$ cat config.mk
export PLATFORM = ihp-sg13g2
export DESIGN_NAME = tach_conditioner
export DESIGN_NICKNAME = d
export VERILOG_FILES = /design/src/rtl/tach_conditioner.sv
export SDC_FILE = /design/constraint.sdc
export NUM_CORES = 1
export LEC_CHECK = 0
export ABC_AREA = 1
export BUFFER_PORTS_ARGS = -buffer_cell sg13g2_buf_2
export CORE_ASPECT_RATIO = 1.75
export CORE_UTILIZATION = 40
export DETAILED_ROUTE_END_ITERATION = 6
export PLACE_DENSITY = 0.55
export SYNTH_ARGS = -nofsm -noshare
export SYNTH_HDL_FRONTEND = slang
export SYNTH_SLANG_ARGS = --single-unit
$ cat constraint.sdc
create_clock -name clk50M -period 3.7 [get_ports clk50M]
set_input_delay 0 -clock clk50M [delete_from_list [all_inputs] [get_ports clk50M]]
set_output_delay 0 -clock clk50M [all_outputs]
set_load 0.005 [all_outputs]
$ cat src/rtl/tach_conditioner.sv
// Tach front end: 2-flop sync + persistence filter on the raw blips line, rising-edge strobe,
// edge-to-edge period measurement and stall detection. Blips lag a clean raw edge by 2+FILTER_CYCLES clocks.
module tach_conditioner #(
    parameter int FILTER_CYCLES = 500,
    parameter int STALL_CYCLES  = 25000000,
    parameter int PERIOD_W      = 32
) (
    input  logic                clk50M,
    input  logic                reset,
    input  logic                tach_raw,
    output logic                blips,
    output logic                blip_pulse,
    output logic [PERIOD_W-1:0] period,
    output logic                period_valid,
    output logic                stalled
);

    localparam int FW = (FILTER_CYCLES > 1) ? $clog2(FILTER_CYCLES) : 1;
    localparam logic [FW-1:0]       FLAST   = FW'(FILTER_CYCLES - 1);
    localparam logic [PERIOD_W-1:0] STALL_N = PERIOD_W'(STALL_CYCLES);

    typedef enum logic [1:0] {IDLE, ARMED, RUNNING} state_t;

    logic [1:0]          sync_q;
    logic                s;
    logic [FW-1:0]       fcnt_q, fcnt_d;
    logic                blips_q, blips_d;
    logic                blip_pulse_q;
    logic [PERIOD_W-1:0] pcnt_q, pcnt_d, pcnt_inc;
    logic                accept, rise;
    state_t              state_q;
    logic [PERIOD_W-1:0] period_q;
    logic                period_valid_q;
    logic                stalled_q;

    assign s        = sync_q[1];
    assign accept   = (s != blips_q) && (fcnt_q == FLAST);
    assign rise     = accept && s;
    assign pcnt_inc = pcnt_q + 1'b1;

    always_comb begin
        fcnt_d  = fcnt_q;
        blips_d = blips_q;
        if (s == blips_q) begin
            fcnt_d = '0;
        end else if (accept) begin
            fcnt_d  = '0;
            blips_d = s;
        end else begin
            fcnt_d = fcnt_q + 1'b1;
        end

        // Period counter saturates so a long idle never aliases to a short period.
        if (rise)
            pcnt_d = '0;
        else if (&pcnt_q)
            pcnt_d = pcnt_q;
        else
            pcnt_d = pcnt_inc;
    end

    always_ff @(posedge clk50M or posedge reset) begin
        if (reset) begin
            sync_q       <= '0;
            fcnt_q       <= '0;
            blips_q      <= 1'b0;
            blip_pulse_q <= 1'b0;
            pcnt_q       <= '0;
        end else begin
            sync_q       <= {sync_q[0], tach_raw};
            fcnt_q       <= fcnt_d;
            blips_q      <= blips_d;
            blip_pulse_q <= rise;
            pcnt_q       <= pcnt_d;
        end
    end

    always_ff @(posedge clk50M or posedge reset) begin
        if (reset) begin
            state_q        <= IDLE;
            period_q       <= '0;
            period_valid_q <= 1'b0;
            stalled_q      <= 1'b1;
        end else begin
            period_valid_q <= 1'b0;
            case (state_q)
                IDLE: begin
                    if (rise) begin
                        state_q   <= ARMED;
                        stalled_q <= 1'b0;
                    end
                end
                ARMED, RUNNING: begin
                    // An edge landing on the stall threshold is still a valid period.
                    if (rise) begin
                        state_q        <= RUNNING;
                        period_q       <= pcnt_inc;
                        period_valid_q <= 1'b1;
                    end else if (pcnt_inc == STALL_N) begin
                        state_q   <= IDLE;
                        stalled_q <= 1'b1;
                        period_q  <= '0;
                    end
                end
                default: state_q <= IDLE;
            endcase
        end
    end

    assign blips        = blips_q;
    assign blip_pulse   = blip_pulse_q;
    assign period       = period_q;
    assign period_valid = period_valid_q;
    assign stalled      = stalled_q;

endmodule

==> impl_metrics.json, run 1 <==
{
  "dieArea_um2": 27400,
  "setup_violations": 0,
  "cts_buffers": 17,
  "cts.path.max_buffers": 2,
  "max_slew.worst_pin.slew_ns": 0.331,
  "crit_fanout": 8,
  "avgSynthCellArea_um2": 17.2,
  "cp_slowest_stage_delay_ns": 0.24,
  "multi_input_area_um2": 2260,
  "crit_cells": 21,
  "rr_endpoint": "period[13]",
  "r2r_slack_ns": 0.48,
  "drv_slew": 0,
  "worstRegToRegCells": 21,
  "slew_headroom_pct": 86.8,
  "grt_pass1_vias": 2941,
  "start_kind": "flip-flop",
  "track_usage_pct": 6.12,
  "synth_cell_types": 25,
  "worst-path-buf-inv": 3,
  "cts_root_buf": "buf_8",
  "antenna_left": 0,
  "crit_required_ns": 3.87,
  "portBuffers": 38,
  "status": "finished, violations left",
  "io_pins": 39,
  "period_needed_ns": 3.22,
  "skew_ns": 0.00888,
  "antenna_found_initial": 0,
  "core_um2": 16200,
  "start_util_pct": 41.4,
  "crit_path_top_delay_cell": "nand4_1",
  "rsz0062_at_grt": "no",
  "synthesis.area_um2": 6710,
  "wl_per_cell_um": 23.6,
  "crit_top_cell": "nand3_1",
  "place_area_um2": 7140,
  "taps": 0,
  "violations": "max-fanout violations",
  "dieHeight_um": 206,
  "drv_fanout": 1,
  "hold_path.class": "in -> async",
  "grt_overflow_total": 0,
  "syn_inst": 390,
  "placementRows": 44,
  "drt-initial-drc-count": 88,
  "leakagePower_uw": 0.560,
  "postRouteWirelength_mm": 11.4,
  "max_freq_mhz": 310,
  "stdcell_area_um2": 8010,
  "num_vias": 2863,
  "die_x_um": 133,
  "syn2layout_area_growth_pct": 19.4,
  "hold_viol": 0,
  "critPathArrivalTime_ns": 3.39,
  "yosys_register_bits": 81,
  "end_kind": "flip-flop",
  "register_area_um2": 3970,
  "firstDrtPassIters": 4,
  "cts.clk_slew.worst_paths_ns": 0.03,
  "post-route-period-util_pct": 87.1,
  "cts_tree": "built",
  "htreeDepth": 4,
  "gp_congestion": 0.478,
  "route.detailed.drc": 0,
  "drive_gt1_share_pct": 14.3,
  "path_class": "reg -> reg",
  "final_nets": 472,
  "yosys_warnings": 1,
  "n_antenna_cell": 0,
  "syn_nets": 393,
  "clk_latency_ns": 0.30,
  "dp_hpwl_mm": 8.84,
  "clkSinkCount": 81,
  "via_per_inst": 5.94,
  "ir_worst_vdd_mv": 2.58,
  "maxCapViolations": 0,
  "power_density_nw_per_um2": 268,
  "critPathTopFamily": "simple AND/OR/NAND/NOR gates",
  "ys_seq_area_share_pct": 59.1,
  "crit_path_start": "pcnt_q[0]",
  "fill_cells": 930,
  "r2r-start": "pcnt_q[0]",
  "path_cells": "nand3_1 -> nor3_2 -> nand4_1 -> nor3_2 -> nand3_1 -> nor3_2 -> nand4_1 -> nor3_2 -> nand4_1 -> nor3_2 -> nand3_1 -> nand2_2 -> a21oi_2 -> nand3_1 -> nor2b_2 -> nand3_1 -> buf_4 -> buf_4 -> buf_1 -> nand3_1 -> o21ai_1",
  "grt_max_degree": 17,
  "setup_tns_ns": 0,
  "grt_pass1_wl_mm": 18.5
}
[worst reg2reg max path, stage delays in order (launching register included)]
cell and delay, ns:
dfrbpq_1 0.22, nand3_1 0.18, nor3_2 0.17, nand4_1 0.21, nor3_2 0.17, nand3_1 0.19
nor3_2 0.17, nand4_1 0.24, nor3_2 0.16, nand4_1 0.23, nor3_2 0.20, nand3_1 0.15
nand2_2 0.06, a21oi_2 0.05, nand3_1 0.05, nor2b_2 0.04, nand3_1 0.05, buf_4 0.11
buf_4 0.11, buf_1 0.16, nand3_1 0.11, o21ai_1 0.05
[cell families (layout without fill, tap and decap cells)]
| kind of cell | Yosys count | count (layout) | synth area share, % |
|---|---|---|---|
| and+or+nand+nor | 142 | 142 | 18.9 |
| DFF | 81 | 81 | 59.1 |
| AOI/OAI and AO/OA | 76 | 76 | 10.5 |
| buffers and inverters | 71 | 163 | 7.19 |
| xor gates and xnor gates | 20 | 20 | 4.33 |
[Yosys cell counts (all sizes together)]
library cell | number | area share, %
a21o | 2 | 0.38
a21oi | 39 | 5.4
and2 | 1 | 0.14
buf | 18 | 2.9
dfrbpq | 81 | 59
inv | 53 | 4.3
nand2 | 39 | 4.3
nand2b | 4 | 0.54
nand3 | 43 | 5.8
nand4 | 10 | 1.6
nor2 | 14 | 1.5
nor2b | 6 | 0.92
nor3 | 22 | 3.5
nor4 | 3 | 0.49
o21ai | 35 | 4.7
xnor2 | 14 | 3.0
xor2 | 6 | 1.3
[layer usage]
metal | part of all wire (%) | wire, um | GRT usage [%]
Metal2 | 61 | 6990 | 17.5
Metal5 | 0 | 0 | 0
Metal4 | 1.3 | 144 | 0
Metal3 | 37 | 4230 | 8.13
[what timing repair did]
| action | CTS | global route |
|---|---|---|
| endpoints found under the hold margin | 1 | 0 |
| setup buffers | 0 | 3 |
| gates resized for setup | 0 | 0 |
| endpoints found under the setup margin | 0 | 17 |
| hold buffers | 1 | 0 |
[cell type report]
cell class,count,share of cell area [%]
clock buffers,17,9.35
clock inverters,15,1.02
inverters,53,3.62
multi-input cells,238,28.2
flip-flops and latches,81,49.5
repair buffers,78,8.31
[stage by stage]
step	power (uW)	std cells	utilization (%)	setup WS [ns]	hold WS [ns]
2_1_floorplan	1210	390	-	1.05	0.0322
6_report	2150	482	49.5	0.477	0.0351
4_1_cts	2170	479	49.3	0.387	0.0434
3_3_place_gp	1210	446	44.0	0.491	0.0931
5_1_grt	2200	482	49.5	0.0631	0.0590
3_5_place_dp	1210	446	44.0	0.399	0.0918
[placed cells by master (no fill, tap or decap), drive strengths merged, types with 10 or more instances in the layout]
cell and instances:
inv 68, buf 94, nand4 10, nand2 39
nand3 43, o21ai 35, dfrbpq 81, a21oi 39
nor2 14, xnor2 14, nor3 22
[worst max path at each step]
stage	endpoint	slack, ns
2_1_floorplan	period[1]	1.05
3_3_place_gp	period[18]	0.49
3_5_place_dp	period[18]	0.40
4_1_cts	period[2]	0.39
5_1_grt	period[4]	0.06
6_report	period[13]	0.48
[power by group]
part / total (uW) / internal [uW] / switching, uW
combinational: 19.0 / 4.53 / 14.4
sequential: 1180 / 1180 / 1.29
clock: 948 / 658 / 289
[registers in the layout (all words and copies together), names as in the netlist]
signal	cells
pcnt_q	32
period	32
fcnt_q	9
state_q	2
sync_q	2
blip_pulse	1
blips	1
period_valid	1
stalled	1
(Power assumes the default switching activity.)
==> run 2: changes to the inputs <==
Settings changed: CORE_UTILIZATION 40 to 58, PLACE_DENSITY 0.55 to 0.77.
==> impl_metrics.json, run 2 (synthesis results as in run 1) <==
{
  "status": "finished, violations left",
  "violations": "max-fanout violations",
  "rsz0062_at_grt": "no",
  "power_density_nw_per_um2": 268,
  "r2r-start": "pcnt_q[0]",
  "dieArea_um2": 20600,
  "n_antenna_cell": 0,
  "post-route-period-util_pct": 89.7,
  "setup_violations": 0,
  "path_class": "reg -> reg",
  "maxCapViolations": 0,
  "crit_top_cell": "nand3_1",
  "r2r_slack_ns": 0.38,
  "die_x_um": 116,
  "path_cells": "nand3_1 -> nor3_2 -> nand4_1 -> nor3_2 -> nand3_1 -> nor3_2 -> nand4_1 -> buf_2 -> nor3_2 -> nand4_1 -> nor3_2 -> nand3_1 -> nand2_2 -> a21oi_2 -> nand3_1 -> nor2b_2 -> nand3_1 -> buf_4 -> buf_1 -> nand3_1 -> o21ai_1",
  "placementRows": 37,
  "dp_hpwl_mm": 8.45,
  "drt-initial-drc-count": 180,
  "fin_cells": 481,
  "setup_tns_ns": 0,
  "start_kind": "flip-flop",
  "worstRegToRegCells": 21,
  "period_needed_ns": 3.32,
  "wl_per_cell_um": 22.7,
  "grt_pass1_wl_mm": 18.0,
  "grt_pass1_vias": 2804,
  "htreeDepth": 4,
  "layout_common_cells": "dfrbpq_1 (81), inv_1 (67), nand3_1 (43)",
  "crit_fanout": 8,
  "cts_buffers": 17,
  "worstHoldStart": "tach_raw",
  "end_kind": "flip-flop",
  "postRouteWirelength_mm": 10.9,
  "cts.path.max_buffers": 2,
  "route.detailed.drc": 0,
  "mostFrequentLayoutCell": "dfrbpq_1",
  "io_pins": 39,
  "num_vias": 2819,
  "dieHeight_um": 177,
  "cts_root_buf": "buf_8",
  "slew_headroom_pct": 89.8,
  "antenna_found_initial": 0,
  "utilization_pct": 71.0,
  "hold_end": "sync_q[0]",
  "grt_max_degree": 17,
  "setup_ws_ns": 0.380,
  "drv_slew": 0,
  "ir_worst_vdd_mv": 4.07,
  "rr_endpoint": "period[22]",
  "gp_congestion": 0.487,
  "drive_gt1_share_pct": 14.1,
  "hold_depth": 2,
  "crit_required_ns": 3.86,
  "clk_latency_ns": 0.30,
  "via_per_inst": 5.86,
  "taps": 0,
  "portBuffers": 38,
  "firstDrtPassIters": 4,
  "max_slew.worst_pin.slew_ns": 0.257,
  "hold_path.class": "in -> reg",
  "critPathArrivalTime_ns": 3.48,
  "pre_cts_ws_ns": 0.352,
  "leakagePower_uw": 0.253,
  "track_usage_pct": 7.96,
  "clkSinkCount": 81,
  "antenna_left": 0,
  "start_util_pct": 59.5,
  "cts_tree": "built",
  "core_um2": 11300,
  "hold_viol": 0,
  "final_nets": 471,
  "crit_path_top_delay_cell": "dfrbpq_1",
  "drv_fanout": 1,
  "dp.cells": 445,
  "cp_slowest_stage_delay_ns": 0.23,
  "report.power.total_uw": 2150,
  "max_freq_mhz": 301,
  "grt_overflow_total": 0,
  "syn2layout_area_growth_pct": 19.3,
  "cts.clk_slew.worst_paths_ns": 0.03,
  "skew_ns": 0.0149
}
-- run 2: cell count changes in the layout (fill, tap and decap cells not counted) --
cell / previous run / this run
buf_4: 3 / 1
dlygate4sd3_1: 1 / 2
buf_1: 36 / 35
buf_2: 38 / 39
-- run 2: cell type report --
| cell class | count | area (um2) |
|---|---|---|
| Inverter | 53 | 290 |
| Fill cell | 539 | 3270 |
| Multi-Input combinational cell | 238 | 2260 |
| Timing Repair Buffer | 77 | 655 |
| Sequential cell | 81 | 3970 |
| Clock inverter | 15 | 81.6 |
| Clock buffer | 17 | 749 |
-- run 2: repair_timing --
item | 4_1_cts | 5_1_grt
resized for setup | 0 | 0
endpoints found under the hold margin | 4 | 0
setup endpoints to repair | 0 | 24
hold buffers | 2 | 0
setup buffers | 0 | 2
-- run 2: power breakdown --
group | internal [uW] | total (uW) | switching [uW]
sequential | 1180 | 1180 | 1.27
clock | 658 | 941 | 283
combinational | 5.10 | 19.3 | 14.2
-- run 2: critical path: cells and delay by family, from the launching register on --
family | cells | cell delay [ns]
buffers and inverters | 3 | 0.45
AND/OR/NAND/NOR | 16 | 2.42
flip-flops | 1 | 0.23
AO/OA/AOI/OAI | 2 | 0.11
-- run 2: worst max-delay path by stage --
stage	from	to	slack, ns	cells past startpoint
3_5_place_dp	pcnt_q[0]	period[23]	0.35	20
6_report	pcnt_q[0]	period[22]	0.38	21
2_1_floorplan	pcnt_q[0]	period[1]	1.05	20
4_1_cts	pcnt_q[0]	period[20]	0.30	20
5_1_grt	pcnt_q[0]	period[8]	0.005	21
3_3_place_gp	pcnt_q[0]	period[23]	0.55	20
-- run 2: metal layers --
metal,share of wire [%],track usage (%),wire (um)
Metal5,0,0,0
Metal4,3.3,0.840,363
Metal2,62,23.0,6750
Metal3,35,9.96,3810
-- run 2: stage by stage --
step                      instance area (um2)  hold slack (ns)
after CTS                                7990            0.156
after global routing                     8000            0.144
after detailed placement                 7120           0.0919
after global placement                   7120           0.0926
final                                    8000            0.169
after floorplan                          6710           0.0322
==> run 3: changes to the inputs <==
Settings changed: ABC_AREA 1 to unset, CAP_MARGIN set to 30, CORE_UTILIZATION 58 to 59, CTS_CLUSTER_SIZE set to 7, PLACE_DENSITY 0.77 to 0.78.
==> impl_metrics.json, run 3 <==
{
  "postCtsSetupRepairBufs": 0,
  "dieHeight_um": 186,
  "syn_inst": 447,
  "via_per_inst": 6.66,
  "skew_ns": 0.00632,
  "period_needed_ns": 2.31,
  "ir_worst_vdd_mv": 3.83,
  "post-route-period-util_pct": 62.4,
  "cts_root_buf": "buf_8",
  "synth_ff_type": "dfrbpq_1",
  "avgSynthCellArea_um2": 17.2,
  "setup_tns_ns": 0,
  "drv_slew": 0,
  "placementRows": 39,
  "hold_depth": 2,
  "start_util_pct": 60.8,
  "synth_cell_types": 31,
  "wl_per_cell_um": 26.3,
  "cts_tree": "built",
  "firstDrtPassIters": 5,
  "dieArea_um2": 22600,
  "die_x_um": 121,
  "power_density_nw_per_um2": 246,
  "crit_path_start": "pcnt_q[6]",
  "synth_largest_area_cell": "dfrbpq_1",
  "grt_max_degree": 17,
  "grt_pass1_vias": 3406,
  "grt_pass1_wl_mm": 22.6,
  "ys_seq_area_share_pct": 51.6,
  "slew_headroom_pct": 83.0,
  "synthesis.area_um2": 7690,
  "stdcell_area_um2": 8750,
  "drive_gt1_share_pct": 11.5,
  "cts.clk_slew.worst_paths_ns": 0.03,
  "yosys_warnings": 1,
  "core_um2": 12700,
  "num_vias": 3522,
  "critPathArrivalTime_ns": 2.48,
  "r2r-start": "pcnt_q[6]",
  "n_antenna_cell": 0,
  "antenna_found_initial": 0,
  "worstRegToRegCells": 8,
  "io_pins": 39,
  "synthTopCellsByCount": "dfrbpq_1 (81), nand2_1 (51), nor2_1 (39), o21ai_1 (37), a21oi_1 (36)",
  "taps": 0,
  "path_class": "reg -> reg",
  "violations": "max-fanout violations",
  "report.power.total_uw": 2150,
  "final_nets": 519,
  "htreeDepth": 4,
  "yosys-top-cells-area": "dfrbpq_1 (52%), nand2_1 (4.8%), xnor2_1 (4.7%)",
  "dp_hpwl_mm": 10.4,
  "hold_viol": 0,
  "portBuffers": 38,
  "maxCapViolations": 0,
  "mostFrequentLayoutCell": "dfrbpq_1",
  "setup_violations": 0,
  "yosys_register_bits": 81,
  "syn2layout_area_growth_pct": 13.7,
  "utilization_pct": 69.1,
  "cts_resized": 0,
  "synth_top_area_share_pct": 51.6,
  "grt_overflow_total": 0,
  "max_slew.worst_pin.slew_ns": 0.426,
  "dp.cells": 495,
  "syn_nets": 450,
  "leakagePower_uw": 0.299,
  "postRouteWirelength_mm": 13.9,
  "worstHoldStart": "tach_raw",
  "cts_hold_buffers": 2,
  "r2r_slack_ns": 1.39,
  "crit_fanout": 8,
  "end_kind": "flip-flop",
  "crit_required_ns": 3.87,
  "drv_fanout": 1,
  "track_usage_pct": 9.03,
  "clkSinkCount": 81,
  "fin_cells": 529,
  "layout_common_cells": "dfrbpq_1 (81), nand2_1 (51), buf_1 (43)",
  "rsz0062_at_grt": "no",
  "cts.path.max_buffers": 2,
  "place_area_um2": 7890,
  "gp_congestion": 0.486,
  "start_kind": "flip-flop",
  "cts_buffers": 17,
  "route.detailed.drc": 0,
  "status": "finished, violations left",
  "max_freq_mhz": 433,
  "hold_path.class": "in -> reg",
  "synth_most_common_cell": "dfrbpq_1",
  "drt-initial-drc-count": 254,
  "clk_latency_ns": 0.29,
  "antenna_left": 0
}
-- run 3: cell type report --
cell class | count | area (um2)
Fill cell | 603 | 3920
Timing Repair Buffer | 85 | 708
Clock buffer | 17 | 749
Sequential cell | 81 | 3970
Inverter | 18 | 99.8
Multi-Input combinational cell | 313 | 3140
Clock inverter | 15 | 81.6
-- run 3: metrics by stage --
stage,worst slack [ns],hold slack [ns]
final,1.39,0.173
after global routing,1.26,0.137
after CTS,1.43,0.151
after detailed placement,1.40,0.0943
after global placement,1.56,0.0926
after floorplan,2.09,0.0322
-- run 3: metal layers --
layer / track usage, % / up-vias / routed length, um
Metal5: 0 / - / 23
Metal4: 0.449 / 2 / 812
Metal1: - / 1777 / -
Metal2: 25.9 / 1601 / 8190
Metal3: 11.3 / 142 / 4910
-- run 3: path summary, 6_finish.rpt --
check,end
min,sync_q[0]
max in group asynchronous,pcnt_q[17]
min in group asynchronous,blip_pulse
min reg2reg,sync_q[1]
max reg2reg,period[29]
max,period[29]
-- run 3: where the power goes --
part           internal (uW)  total (uW)  switching, uW
clock network            658         945            286
registers               1180        1190           2.18
logic                   5.98        19.6           13.6
-- run 3: cells by family (layout without fill, tap and decap cells) --
| group | Yosys count | in the layout | share of synthesized area, % |
|---|---|---|---|
| AO/OA/AOI/OAI | 107 | 107 | 13.7 |
| XOR/XNOR | 39 | 39 | 7.36 |
| buffers and inverters | 53 | 135 | 7.59 |
| flip-flops | 81 | 81 | 51.6 |
| multiplexers | 1 | 1 | 0.236 |
| AND/OR/NAND/NOR | 166 | 166 | 19.5 |
-- run 3: worst max-delay path: stages, from the launching register on --
cell and delay [ns]:
dfrbpq_1 0.23, and4_1 0.22, nand4_1 0.40, nor4_2 0.41, xnor2_1 0.16, and3_1 0.23
buf_1 0.21, buf_1 0.22, o21ai_1 0.10
